[src/rtl/booth_mac_acc.sv]
// Frame accumulator for signed Booth products: sums N_TERMS products and hands the result
// off on a valid/ready port. Define SAT_EN for saturating arithmetic (default: wrap-around).
module booth_mac_acc #(
  parameter int unsigned ACC_W   = 12,
  parameter int unsigned N_TERMS = 4
) (
  input  logic             clk_i,
  input  logic             rst_i,
  input  logic             clr_i,
  input  logic             in_valid_i,
  output logic             in_ready_o,
  input  logic [7:0]       p_i,
  output logic             out_valid_o,
  input  logic             out_ready_i,
  output logic [ACC_W-1:0] acc_out_o,
  output logic             ovf_o
);

  localparam int unsigned     CntW    = $clog2(N_TERMS + 1);
  localparam logic [CntW-1:0] LastCnt = CntW'(N_TERMS - 1);

  typedef enum logic [0:0] {StAcc, StDone} state_e;

  state_e           state_q, state_d;
  logic [CntW-1:0]  cnt_q, cnt_d;
  logic [ACC_W-1:0] acc_q, acc_d;
  logic [ACC_W-1:0] acc_out_q, acc_out_d;
  logic             ovf_q, ovf_d;

  logic [ACC_W-1:0] p_ext, sum_raw, sum;
  logic             add_ovf, accept;

  assign p_ext   = ACC_W'($signed(p_i));
  assign sum_raw = acc_q + p_ext;
  // Same-sign operands whose sum flips sign is a two's-complement overflow.
  assign add_ovf = (acc_q[ACC_W-1] == p_ext[ACC_W-1]) && (sum_raw[ACC_W-1] != acc_q[ACC_W-1]);

`ifdef SAT_EN
  always_comb begin
    sum = sum_raw;
    if (add_ovf) begin
      sum = acc_q[ACC_W-1] ? {1'b1, {(ACC_W-1){1'b0}}} : {1'b0, {(ACC_W-1){1'b1}}};
    end
  end
`else
  assign sum = sum_raw;
`endif

  assign in_ready_o  = (state_q == StAcc);
  assign out_valid_o = (state_q == StDone);
  assign acc_out_o   = acc_out_q;
  assign ovf_o       = ovf_q;
  assign accept      = in_valid_i & in_ready_o;

  always_comb begin
    state_d   = state_q;
    cnt_d     = cnt_q;
    acc_d     = acc_q;
    acc_out_d = acc_out_q;
    ovf_d     = ovf_q;
    if (clr_i) begin
      // Abort wins over any handshake this cycle; acc_out keeps the last published frame.
      state_d = StAcc;
      cnt_d   = '0;
      acc_d   = '0;
      ovf_d   = 1'b0;
    end else begin
      unique case (state_q)
        StAcc: begin
          if (accept) begin
            acc_d = sum;
            ovf_d = ovf_q | add_ovf;
            cnt_d = cnt_q + 1'b1;
            if (cnt_q == LastCnt) begin
              state_d   = StDone;
              acc_out_d = sum;
            end
          end
        end
        StDone: begin
          if (out_ready_i) begin
            state_d = StAcc;
            cnt_d   = '0;
            acc_d   = '0;
            ovf_d   = 1'b0;
          end
        end
        default: state_d = StAcc;
      endcase
    end
  end

  always_ff @(posedge clk_i) begin
    if (rst_i) begin
      state_q   <= StAcc;
      cnt_q     <= '0;
      acc_q     <= '0;
      acc_out_q <= '0;
      ovf_q     <= 1'b0;
    end else begin
      state_q   <= state_d;
      cnt_q     <= cnt_d;
      acc_q     <= acc_d;
      acc_out_q <= acc_out_d;
      ovf_q     <= ovf_d;
    end
  end

endmodule

[config.mk]
export PLATFORM = asap7
export DESIGN_NAME = booth_mac_acc
export DESIGN_NICKNAME = d
export VERILOG_FILES = /design/src/rtl/booth_mac_acc.sv
export SDC_FILE = /design/constraint.sdc
export NUM_CORES = 1
export LEC_CHECK = 0
export ABC_CLOCK_PERIOD_IN_PS = 950
export BUFFER_PORTS_ARGS = -buffer_cell BUFx2_ASAP7_75t_R
export CAP_MARGIN = 15
export CORE_MARGIN = 1.2
export CORE_UTILIZATION = 50
export CORNER = TC
export DETAILED_ROUTE_END_ITERATION = 10
export GPL_TIMING_DRIVEN = 0
export PLACE_DENSITY = 0.72
export SLEW_MARGIN = 20
export SYNTH_ARGS = -nofsm -noshare
export SYNTH_HDL_FRONTEND = slang
export SYNTH_SLANG_ARGS = --single-unit
[constraint.sdc]
# times in ps, capacitances in fF
create_clock -name clk_i -period 950 [get_ports clk_i]
set_input_delay 190 -clock clk_i [delete_from_list [all_inputs] [get_ports clk_i]]
set_output_delay 190 -clock clk_i [all_outputs]
set_load 10 [all_outputs]
**Word-level counts from Yosys, hierarchy flattened**

Index checks and enable logic that the tools add are counted.
W data, S select, Z words.

- $add $sub $neg: 2
- Equality and inequality tests: 5
- Mux-type cells: 13
- Bitwise logic cells: 4
- Reduce and logical (&&, ||, !) cells: 4

Operator list:

| kind | count |
|---|---|
| $mux W12 | 2 |
| $pmux W12 S2 | 1 |
| $add A12 B12 Y12 | 1 |
| $mux W3 | 2 |
| $pmux W3 S2 | 1 |
| $mux W1 | 5 |
| $pmux W1 S2 | 2 |
| $reduce_and A4 Y1 | 1 |
| $add A3 B1 Y3 const B | 1 |
| $eq A3 B2 Y1 const B | 1 |
| $ne A2 B1 Y1 const B | 1 |
| $ne A2 B2 Y1 const B | 1 |
| $not A1 Y1 | 2 |
| $reduce_and A2 Y1 | 1 |
| $reduce_or A2 Y1 | 1 |
| $and A1 B1 Y1 | 1 |
| $eq A1 B1 Y1 | 1 |
| $logic_and A1 B1 Y1 | 1 |
| $ne A1 B1 Y1 | 1 |
| $or A1 B1 Y1 | 1 |

- Register bits after elaboration: 29
- Input port bits: 13
- Output and inout port bits: 15

**Logic depth before layout (Yosys ltp)**

Gate-level depths: netlist of run 1.

- Depth in word-level cells: 6
- Mapped depth: 10
- Gate-level depth less buffers: 10

**Worst setup path after synthesis of run 1**

Ideal clock, no wire load.

- Kind: input to register
- From: in p_i[0]
- To: reg acc_q[8]
- Library setup time: 19.3 ps
- Arrival time: 425.8 ps
- Required time: 930.7 ps
- Path slack: 504.9 ps
- Cell stages on the path: 9
- Path buffers: 0
- Path through: AND2x2 > FAx1 > INVx1 > MAJx2 > AOI221x1 > OA31x2 > OR4x1 > AND4x1 > AO211x2

- Longest elaborated chain between the ends: 3

RTL lines:

| item | line | RTL |
|---|---|---|
| start, declared | 12 | `input logic [7:0] p_i,` |
| $add A12 B12 Y12 | 34 | `assign sum_raw = acc_q + p_ext;` |
| $mux W12 | 70 | `if (accept) begin` |
| $pmux W12 S2 | 68 | `unique case (state_q)` |
| end signal, assigned | 97 | `acc_q <= '0;` |
| end signal, assigned | 103 | `acc_q <= acc_d;` |
| end, declared | 26 | `logic [ACC_W-1:0] acc_q, acc_d;` |

Every way passes these cells. The select of a mux whose other input is x is not followed.
A chain may end at the register's enable or synchronous reset.

**Worst setup path after layout of run 1**

- From: in p_i[0]
- To: reg acc_out_q[10] (netlist: acc_out_o[10])

- Longest elaborated chain between the ends: 1

RTL lines:

| item | line | RTL |
|---|---|---|
| $add A12 B12 Y12 | 34 |  |
| end signal, assigned | 104 | `acc_out_q <= acc_out_d;` |
| end, declared | 27 | `logic [ACC_W-1:0] acc_out_q, acc_out_d;` |

Every way passes these cells.

==> results of run 1 <==
==> stage by stage <==
| step | instance area [um2] | hold slack, ps | utilization | cells |
|---|---|---|---|---|
| 6_report | 33.46 | 65.75 | 0.6071 | 326 |
| 5_1_grt | 33.46 | 70.24 | 0.6071 | 326 |
| 4_1_cts | 33.46 | 66.34 | 0.6071 | 326 |
| 3_5_place_dp | 32.66 | 66.63 | 0.5926 | 318 |
| 3_3_place_gp | 32.66 | 66.51 | 0.5926 | 318 |
| 2_1_floorplan | 29.26 | 64.29 | - | 239 |
==> layout make-up <==
| type | count | area share |
|---|---|---|
| inverters | 38 | 0.05054 |
| flip-flops and latches | 29 | 0.2527 |
| well taps | 54 | 0.04706 |
| multi-input cells | 161 | 0.5399 |
| plain buffers | 11 | 0.03137 |
| clock buffers | 8 | 0.02397 |
| repair buffers | 25 | 0.05447 |
==> state kept, by name, indices dropped and copies added (netlist names) <==
name and flops:
acc_out_o 12, ovf_o 1, cnt_q 3, out_valid_o 1, acc_q 12
==> cell families (layout without fill, tap and decap cells) <==
logic type	Yosys count	in the layout	synth area share
AO/OA/AOI/OAI	64	64	0.2740
XOR/XNOR	11	11	0.06029
adder cells (fa/ha/maj)	4	4	0.02093
buffers and inverters	49	82	0.09367
flip-flops	29	29	0.2890
AND/OR/NAND/NOR	82	82	0.2621
==> how the worst min path moves through the flow <==
stage	cells past startpoint	end
after global placement	2	acc_out_o[8]
after global routing	2	cnt_q[2]
final	2	acc_out_o[8]
after floorplan	2	cnt_q[2]
after CTS	2	acc_out_o[8]
after detailed placement	2	acc_out_o[8]
==> power groups by stage <==
| stage | logic, mW | registers [mW] | clock network [mW] |
|---|---|---|---|
| after floorplan | 0.0138 | 0.0391 | 0 |
| after global placement | 0.0165 | 0.0392 | 0 |
| after detailed placement | 0.0166 | 0.0393 | 0 |
| after CTS | 0.0166 | 0.0377 | 0.0273 |
| after global routing | 0.0174 | 0.0377 | 0.0284 |
| final | 0.0166 | 0.0376 | 0.0273 |
==> critical path, delay by kind of cell <==
family	cells	cell delay, ps
fa+ha+maj	2	62
simple gates	3	76
compound gates	3	102
buf+inv	2	38
==> layer usage <==
metal | wire, um | part of all wire | track usage
M2 | 227 | 0.41 | 0.1503
M3 | 267 | 0.48 | 0.1373
M4 | 46 | 0.083 | 0.02638
M5 | 15 | 0.027 | 0.02023
M6 | 0 | 0 | 0
M7 | 0 | 0 | 0
==> synthesized netlist by cell type, types with 3 or more instances <==
| cell type | count | area [um2] |
|---|---|---|
| XNOR2x2 | 10 | 1.604 |
| OA21x2 | 18 | 1.837 |
| AND2x2 | 14 | 1.225 |
| AO32x1 | 3 | 0.3499 |
| OR4x1 | 3 | 0.3062 |
| AND3x1 | 11 | 0.9623 |
| AOI21x1 | 3 | 0.3499 |
| OAI21x1 | 7 | 0.8165 |
| INVx1 | 36 | 1.575 |
| DFFHQNx1 | 29 | 8.456 |
| BUFx2 | 6 | 0.4374 |
| OR3x1 | 16 | 1.400 |
| NOR3x1 | 4 | 0.6415 |
| NAND2x1 | 8 | 0.6998 |
| OR2x2 | 5 | 0.4374 |
| AND4x1 | 5 | 0.5103 |
| AO21x1 | 8 | 0.6998 |
| OA31x2 | 5 | 1.094 |
| NOR2x1 | 14 | 1.225 |
| OA211x2 | 10 | 1.166 |
==> metrics.cfg, run 1 <==
[final_layout]
multi_input_area_um2=18.06
ff_latch_area_um2=8.456
layout_common_cells=INVx1, BUFx2, DFFHQNx1, OA21x2, OR3x1
syn_to_final_growth_pct=14.35
fin_nets=285
diodes=0
layout-drive-gt1-share=0.4338
filler_cell_count=308

[cts]
cts_root_buf=BUFx2
clkSlewWorstSetupHoldPaths_ps=32
post_cts_resized=0
worstSkewPairLatency_ps=52
clk_path_buf_depth=2
cts_buffers=5
cts_setup_buffers=0
htree_levels=2
cts_tree=done
cts.sinks=29
cts_hold_buffers=0

[sta]
fmax_ghz=2.320
fin_crit_sh=0.4537
max_slew.worst_pin.slew_ps=75.92
rsz0062_at_grt=no
layout_setup_ws_ps=519.0
finalMaxSlewViolations=0
min_period_ps=431.0
max_slew_margin=0.7628
worst_clock_skew_ps=4.433
setup_viol=0
tns_ps=0
finalHoldViolCount=0

[critical_path]
critPathMostFrequentCell=OA31x2
cp-start-kind=input port
critPathKind=input port to register
crit_path_max_fanout=5
timing.rr.end=acc_q[8]
crit_chain=BUFx2 > AND2x2 > FAx1 > INVx1 > MAJx2 > AOI221x1 > OA31x2 > OA31x2 > AND4x1 > OR3x1
critPathMaxStageDelay_ps=40
r2r.worst_path.cells=10
r2r-start=acc_q[0]
endpoint_kind=register
reg2reg_slack_ps=599
startpoint=p_i[0]
cpMaxStageDelayCell=OA31x2
cp.arrival_ps=470
cp-endpoint=acc_out_o[10]
crit_required_ps=989

[logic_synthesis]
synthDistinctLibCells=38
synthArstFlopShare=0
ys_ff_latch=29
avgSynthCellArea_um2=0.1224
ys.flop_type=DFFHQNx1
yosysSeqAreaShare=0.2890
syn_nets=253
yosysWarnings=1
syn-cell-area_um2=29.26
syn_inst=239

[route]
drtIter0Drc=26
drc_errors=0
vias_per_cell=6.647
via_count=2167
routedWlPerCell_um=1.706
wl_um=556
ant_nets=0
firstDrtPassIters=3

[die]
floorplan.rows=27
coreArea_um2=55.11
ios=28
dieArea_um2=101.0
fp.dieH_um=10.05
start_util=0.5310
fp.dieW_um=10.05

[placement]
portBuffers=25
hpwl_um=421
post-place-ws_ps=460.9
gp_congestion=0.5311

[global_routing]
track_usage=0.06891
grt_pass1_vias=1930
gr-total-overflow=0
grt_pass1_wl_um=869
grt_max_degree=11

[pwr]
clock_power_share=0.335
sequentialPowerShare=0.461
p_total_mw=0.08160
p_int_mw=0.05837
p_comb_frac=0.204
ir_drop_uv=740.1
power.switching_mw=0.02320
powerDensity_nw_per_um2=2439
power_leakage_nw=30.50
switching_share=0.2843

[min_path]
worstHoldStart=acc_out_o[8]
min_path_type=register to register

[status]
status=finished clean

[flow_run]
cap_violations=0

Note: power is estimated with default switching activity, not from simulation.
==> run 2, diff against run 1 <==
--- a/config.mk
+++ b/config.mk
@@ -5,7 +5,7 @@
 export SDC_FILE = /design/constraint.sdc
 export NUM_CORES = 1
 export LEC_CHECK = 0
-export ABC_CLOCK_PERIOD_IN_PS = 950
+export ABC_CLOCK_PERIOD_IN_PS = 390
 export BUFFER_PORTS_ARGS = -buffer_cell BUFx2_ASAP7_75t_R
 export CAP_MARGIN = 15
 export CORE_MARGIN = 1.2
@@ -13,7 +13,7 @@
 export CORNER = TC
 export DETAILED_ROUTE_END_ITERATION = 10
 export GPL_TIMING_DRIVEN = 0
-export PLACE_DENSITY = 0.72
+export PLACE_DENSITY = 0.75
 export SLEW_MARGIN = 20
 export SYNTH_ARGS = -nofsm -noshare
 export SYNTH_HDL_FRONTEND = slang
==> constraint.sdc (replaced) <==
# times in ps, capacitances in fF
create_clock -name clk_i -period 390 [get_ports clk_i]
set_input_delay 78 -clock clk_i [delete_from_list [all_inputs] [get_ports clk_i]]
set_output_delay 78 -clock clk_i [all_outputs]
set_load 10 [all_outputs]
==> run 2 against run 1 <==
Net effect:
- flip-flop and latch count unchanged
- clock skew down 0.93 ps
- sequential power up 140%
- utilization down 0.45 points
- critical path type is now register to register
- worst setup slack worse by 480 ps
- first-iteration DRC count up 3.8%
==> metrics.cfg, run 2 (same netlist as run 1, synthesis figures left out) <==
[global_routing]
grt_pass1_vias=2096  ; +8.6%
track_usage=0.07057  ; +0.001665
gr-total-overflow=0  ; unchanged
grt_pass1_wl_um=913  ; +5.1%
grt_max_degree=11  ; unchanged

[route]
drtIter0Drc=27  ; +3.8%
vias_per_cell=6.609  ; -0.57%
via_count=2148  ; -0.88%
wl_um=549  ; -1.3%
firstDrtPassIters=2  ; -1
ant_nets=0  ; unchanged
routedWlPerCell_um=1.689  ; -0.96%
drc_errors=0  ; unchanged

[pwr]
ir_drop_uv=1172  ; +58%
power.switching_mw=0.05302  ; +130%
switching_share=0.2905  ; +0.006178
clock_power_share=0.275  ; -0.060
p_comb_frac=0.222  ; +0.018
p_int_mw=0.1295  ; +120%
powerDensity_nw_per_um2=5496  ; +130%
p_total_mw=0.1825  ; +120%
power_leakage_nw=30.12  ; -1.2%
sequentialPowerShare=0.503  ; +0.042

[sta]
worst_clock_skew_ps=3.501  ; -0.9317 ps
rsz0062_at_grt=no
max_slew.worst_pin.slew_ps=75.83  ; -0.08513 ps
fmax_ghz=2.819
finalMaxSlewViolations=0  ; unchanged
finalHoldViolCount=0  ; unchanged
setup_viol=0  ; unchanged
fin_crit_sh=0.9096
min_period_ps=354.7
max_slew_margin=0.7630  ; about the same
tns_ps=0  ; unchanged

[final_layout]
ff_latch_area_um2=8.456  ; unchanged
syn_to_final_growth_pct=13.50
diodes=0  ; unchanged
fin_nets=285  ; unchanged
mostFrequentLayoutCell=BUFx2
layout-drive-gt1-share=0.4317  ; -0.002089
multi_input_area_um2=18.06  ; unchanged
layout_common_cells=BUFx2, INVx1, DFFHQNx1, OA21x2, OR3x1
filler_cell_count=337  ; +9.4%
fin_util=0.6026  ; -0.004497

[die]
floorplan.rows=27  ; unchanged
dieArea_um2=101.0  ; unchanged
fp.dieH_um=10.05  ; unchanged
fp.dieW_um=10.05  ; unchanged
start_util=0.5310  ; unchanged
ios=28  ; unchanged
coreArea_um2=55.11  ; unchanged

[cts]
htree_levels=2  ; unchanged
clkSlewWorstSetupHoldPaths_ps=27  ; -5 ps
cts.sinks=29  ; unchanged
cts_hold_buffers=0  ; unchanged
post_cts_resized=0  ; unchanged
clk_path_buf_depth=2  ; unchanged
worstSkewPairLatency_ps=50  ; -2 ps
cts_root_buf=BUFx2
cts_tree=done
cts_buffers=5  ; unchanged
cts_setup_buffers=0  ; unchanged

[placement]
hpwl_um=413  ; -1.9%
gp_congestion=0.5356  ; +0.85%
portBuffers=25  ; unchanged

[min_path]
min_path_type=input port to register
worstHoldStart=rst_i
min_path_cells=2  ; unchanged
hold_end=acc_out_o[0]

[status]
status=finished clean

[critical_path]
timing.rr.end=acc_out_o[10]
crit_path_max_fanout=4  ; -1
critPathKind=register to register
r2r-start=acc_q[0]
cp-start-kind=register
r2r.worst_path.cells=10  ; unchanged
cp.arrival_ps=393  ; -77 ps
endpoint_kind=register
reg2reg_slack_ps=35  ; -564 ps
crit_required_ps=428  ; -561 ps

[flow_run]
cap_violations=0  ; unchanged

## run 2: cell types whose count changed in the layout (fill, tap and decap cells not counted), sizes merged
cell / change
BUF: -1
## run 2: worst max-delay path: stages, from the launching register on
cell	delay [ps]
DFFHQNx1	59
INVx1	19
AND2x2	29
FAx1	31
INVx1	17
MAJx2	33
AOI221x1	26
OA31x2	42
OA31x2	37
AND4x1	32
OR3x1	18
## run 2: final cells by class
cell class              count  share of cell area
clock buffers               7             0.01668
multi-input cells         161              0.5439
plain buffers              11             0.03161
flip-flops and latches     29              0.2546
well taps                  54             0.04741
inverters                  38             0.05092
repair buffers             25             0.05487
## run 2: layer usage
metal | track usage | wire length, um | up-vias
M5 | 0.02360 | 22 | 0
M7 | 0 | 0 | -
M6 | 0 | 0 | 0
M3 | 0.1466 | 278 | 95
M4 | 0.02354 | 38 | 19
M1 | - | - | 874
M2 | 0.1473 | 210 | 1160
## run 2: power by group through the flow
stage,Combinational [mW],Sequential (mW),Clock (mW)
2_1_floorplan,0.0337,0.0953,0
3_3_place_gp,0.0400,0.0956,0
3_5_place_dp,0.0403,0.0956,0
4_1_cts,0.0404,0.0918,0.0512
5_1_grt,0.0424,0.0919,0.0535
6_report,0.0406,0.0918,0.0502
## run 2: per-stage QoR
stage	worst slack (ps)	instance area (um2)	hold WS, ps	cells
final	35.26	33.21	47.41	325
after global routing	23.43	33.21	44.27	325
after CTS	36.72	33.21	46.52	325
after detailed placement	9.265	32.66	66.02	318
after global placement	12.26	32.66	65.35	318
after floorplan	56.31	29.26	64.29	239
## run 2: how the worst max path moves through the flow
| stage | from | to | slack, ps | depth (start not counted) |
|---|---|---|---|---|
| after CTS | acc_q[0] | acc_out_o[10] | 37 | 10 |
| after global routing | acc_q[0] | acc_q[8] | 23 | 10 |
| after floorplan | out_valid_o | acc_out_o[9] | 56 | 7 |
| final | acc_q[0] | acc_out_o[10] | 35 | 10 |
| after detailed placement | p_i[0] | acc_out_o[10] | 9 | 10 |
| after global placement | p_i[0] | acc_out_o[10] | 12 | 10 |
==> run 3, diff against run 2 <==
--- a/config.mk
+++ b/config.mk
@@ -13,6 +13,7 @@
 export CORNER = TC
 export DETAILED_ROUTE_END_ITERATION = 10
 export GPL_TIMING_DRIVEN = 0
+export MAX_ROUTING_LAYER = M5
 export PLACE_DENSITY = 0.75
 export SLEW_MARGIN = 20
 export SYNTH_ARGS = -nofsm -noshare
==> run 3 against run 2 <==
Net effect:
- sequential power about the same
- utilization did not move
- critical path type unchanged
- wire length decreased by 0.55%
- highest routed layer unchanged
- largest cell class unchanged
- register-to-register slack about the same
==> metrics.cfg, run 3 (same netlist as run 1, synthesis figures left out) <==
[status]
status=finished clean

[cts]
cts_setup_buffers=0  ; unchanged
cts_tree=done
clkSlewWorstSetupHoldPaths_ps=27  ; about the same
cts_hold_buffers=0  ; unchanged
cts_buffers=5  ; unchanged
clk_path_buf_depth=2  ; unchanged
worstSkewPairLatency_ps=50  ; about the same
htree_levels=2  ; unchanged
post_cts_resized=0  ; unchanged
cts.sinks=29  ; unchanged
cts_root_buf=BUFx2

[sta]
finalMaxSlewViolations=0  ; unchanged
rsz0062_at_grt=no
setup_viol=0  ; unchanged
finalHoldViolCount=0  ; unchanged
max_slew.worst_pin.slew_ps=75.20  ; -0.6387 ps
fmax_ghz=2.828  ; +0.33%
tns_ps=0  ; unchanged
worst_clock_skew_ps=3.885  ; +0.3838 ps
max_slew_margin=0.7650  ; +0.001996
fin_crit_sh=0.9066  ; -0.003010
min_period_ps=353.6  ; -1.174 ps

[pwr]
power_leakage_nw=30.12  ; unchanged
p_comb_frac=0.222  ; about the same
clock_power_share=0.274  ; about the same
powerDensity_nw_per_um2=5487  ; -0.17%
ir_drop_uv=1155  ; -1.5%
p_total_mw=0.1822  ; -0.17%
switching_share=0.2893  ; -0.001200
sequentialPowerShare=0.504  ; about the same
power.switching_mw=0.05271  ; -0.59%
p_int_mw=0.1295  ; about the same

[final_layout]
fin_util=0.6026  ; unchanged
final_cells=325  ; unchanged
filler_cell_count=337  ; unchanged
layout-drive-gt1-share=0.4317  ; unchanged
diodes=0  ; unchanged
post-route-cell-area_um2=33.21  ; unchanged
syn_to_final_growth_pct=13.50  ; unchanged
mostFrequentLayoutCell=BUFx2
fin_nets=285  ; unchanged
layout_common_cells=BUFx2, INVx1, DFFHQNx1, OA21x2, OR3x1

[route]
vias_per_cell=6.458  ; -2.3%
ant_nets=0  ; unchanged
firstDrtPassIters=3  ; +1
wl_um=546  ; -0.55%
routedWlPerCell_um=1.680  ; -0.55%
via_count=2099  ; -2.3%
drc_errors=0  ; unchanged
drtIter0Drc=41  ; +52%

[critical_path]
timing.rr.end=acc_out_o[10]
r2r.worst_path.cells=10  ; unchanged
cp-endpoint=acc_out_o[10]
crit_path_max_fanout=4  ; unchanged
cp-start-kind=register
endpoint_kind=register
cpMaxStageDelayCell=DFFHQNx1
startpoint=acc_q[0]
crit_chain=INVx1 > AND2x2 > FAx1 > INVx1 > MAJx2 > AOI221x1 > OA31x2 > OA31x2 > AND4x1 > OR3x1
critPathMaxStageDelay_ps=58  ; about the same
critPathKind=register to register
cp.arrival_ps=392  ; about the same
crit_required_ps=428  ; about the same
r2r-start=acc_q[0]
reg2reg_slack_ps=36  ; about the same

[global_routing]
grt_max_degree=11  ; unchanged
gr-total-overflow=0  ; unchanged
grt_pass1_vias=2086  ; -0.48%
grt_pass1_wl_um=915  ; +0.22%
track_usage=0.09180  ; +0.02123

[die]
fp.dieW_um=10.05  ; unchanged
coreArea_um2=55.11  ; unchanged
fp.dieH_um=10.05  ; unchanged
ios=28  ; unchanged
start_util=0.5310  ; unchanged
floorplan.rows=27  ; unchanged
dieArea_um2=101.0  ; unchanged

[placement]
placed_cell_area_um2=32.66  ; unchanged
dp.cells=318  ; unchanged
gp_congestion=0.6030  ; +13%
portBuffers=25  ; unchanged
hpwl_um=413  ; unchanged

[min_path]
min_path_type=input port to register

[flow_run]
cap_violations=0  ; unchanged

## run 3: cell counts in the layout (fill, tap and decap cells not counted)
Identical to the previous run, type by type.
## run 3: worst min path at each step
| stage | slack (ps) | start | endpoint | depth (start not counted) |
|---|---|---|---|---|
| final | 48 | rst_i | acc_out_o[0] | 2 |
| after global placement | 65 | cnt_q[2] | cnt_q[2] | 2 |
| after global routing | 44 | rst_i | acc_out_o[0] | 2 |
| after floorplan | 64 | cnt_q[2] | cnt_q[2] | 2 |
| after detailed placement | 66 | cnt_q[2] | cnt_q[2] | 2 |
| after CTS | 47 | rst_i | acc_out_o[0] | 2 |
## run 3: area by class of cell
cell class / count / area [um2] / share of cell area
timing repair buffer: 25 / 1.823 / 0.05487
sequential: 29 / 8.456 / 0.2546
tap: 54 / 1.575 / 0.04741
clock buffer: 7 / 0.5540 / 0.01668
buffer: 11 / 1.050 / 0.03161
multi-input combinational: 161 / 18.06 / 0.5439
inverter: 38 / 1.691 / 0.05092
## run 3: critical path: cells and delay by family (launching register included)
kind	cells	cell delay [ps]
adders and majority gates	2	65
and+or+nand+nor	3	78
AOI/OAI and AO/OA	3	104
DFF	1	58
buffers and inverters	2	36
## run 3: layer usage
metal | track usage | vias to the layer above | wire [um]
M1 | - | 874 | -
M2 | 0.1512 | 1133 | 219
M3 | 0.1485 | 73 | 276
M4 | 0.01948 | 19 | 30
M5 | 0.02107 | 0 | 20
M6 | - | 0 | 0
M7 | - | - | 0
## run 3: through the flow
stage | setup slack [ps] | hold WS (ps)
2_1_floorplan | 56.31 | 64.29
3_3_place_gp | 12.20 | 65.35
3_5_place_dp | 9.210 | 66.03
4_1_cts | 36.66 | 46.54
5_1_grt | 23.43 | 44.29
6_report | 36.43 | 47.55
## run 3: power groups by stage
stage               registers [mW]  clock network, mW  logic [mW]
CTS                         0.0918             0.0512      0.0404
global route                0.0919             0.0535      0.0424
global placement            0.0956                  0      0.0400
floorplan                   0.0953                  0      0.0337
finish                      0.0918             0.0500      0.0405
detailed placement          0.0956                  0      0.0403
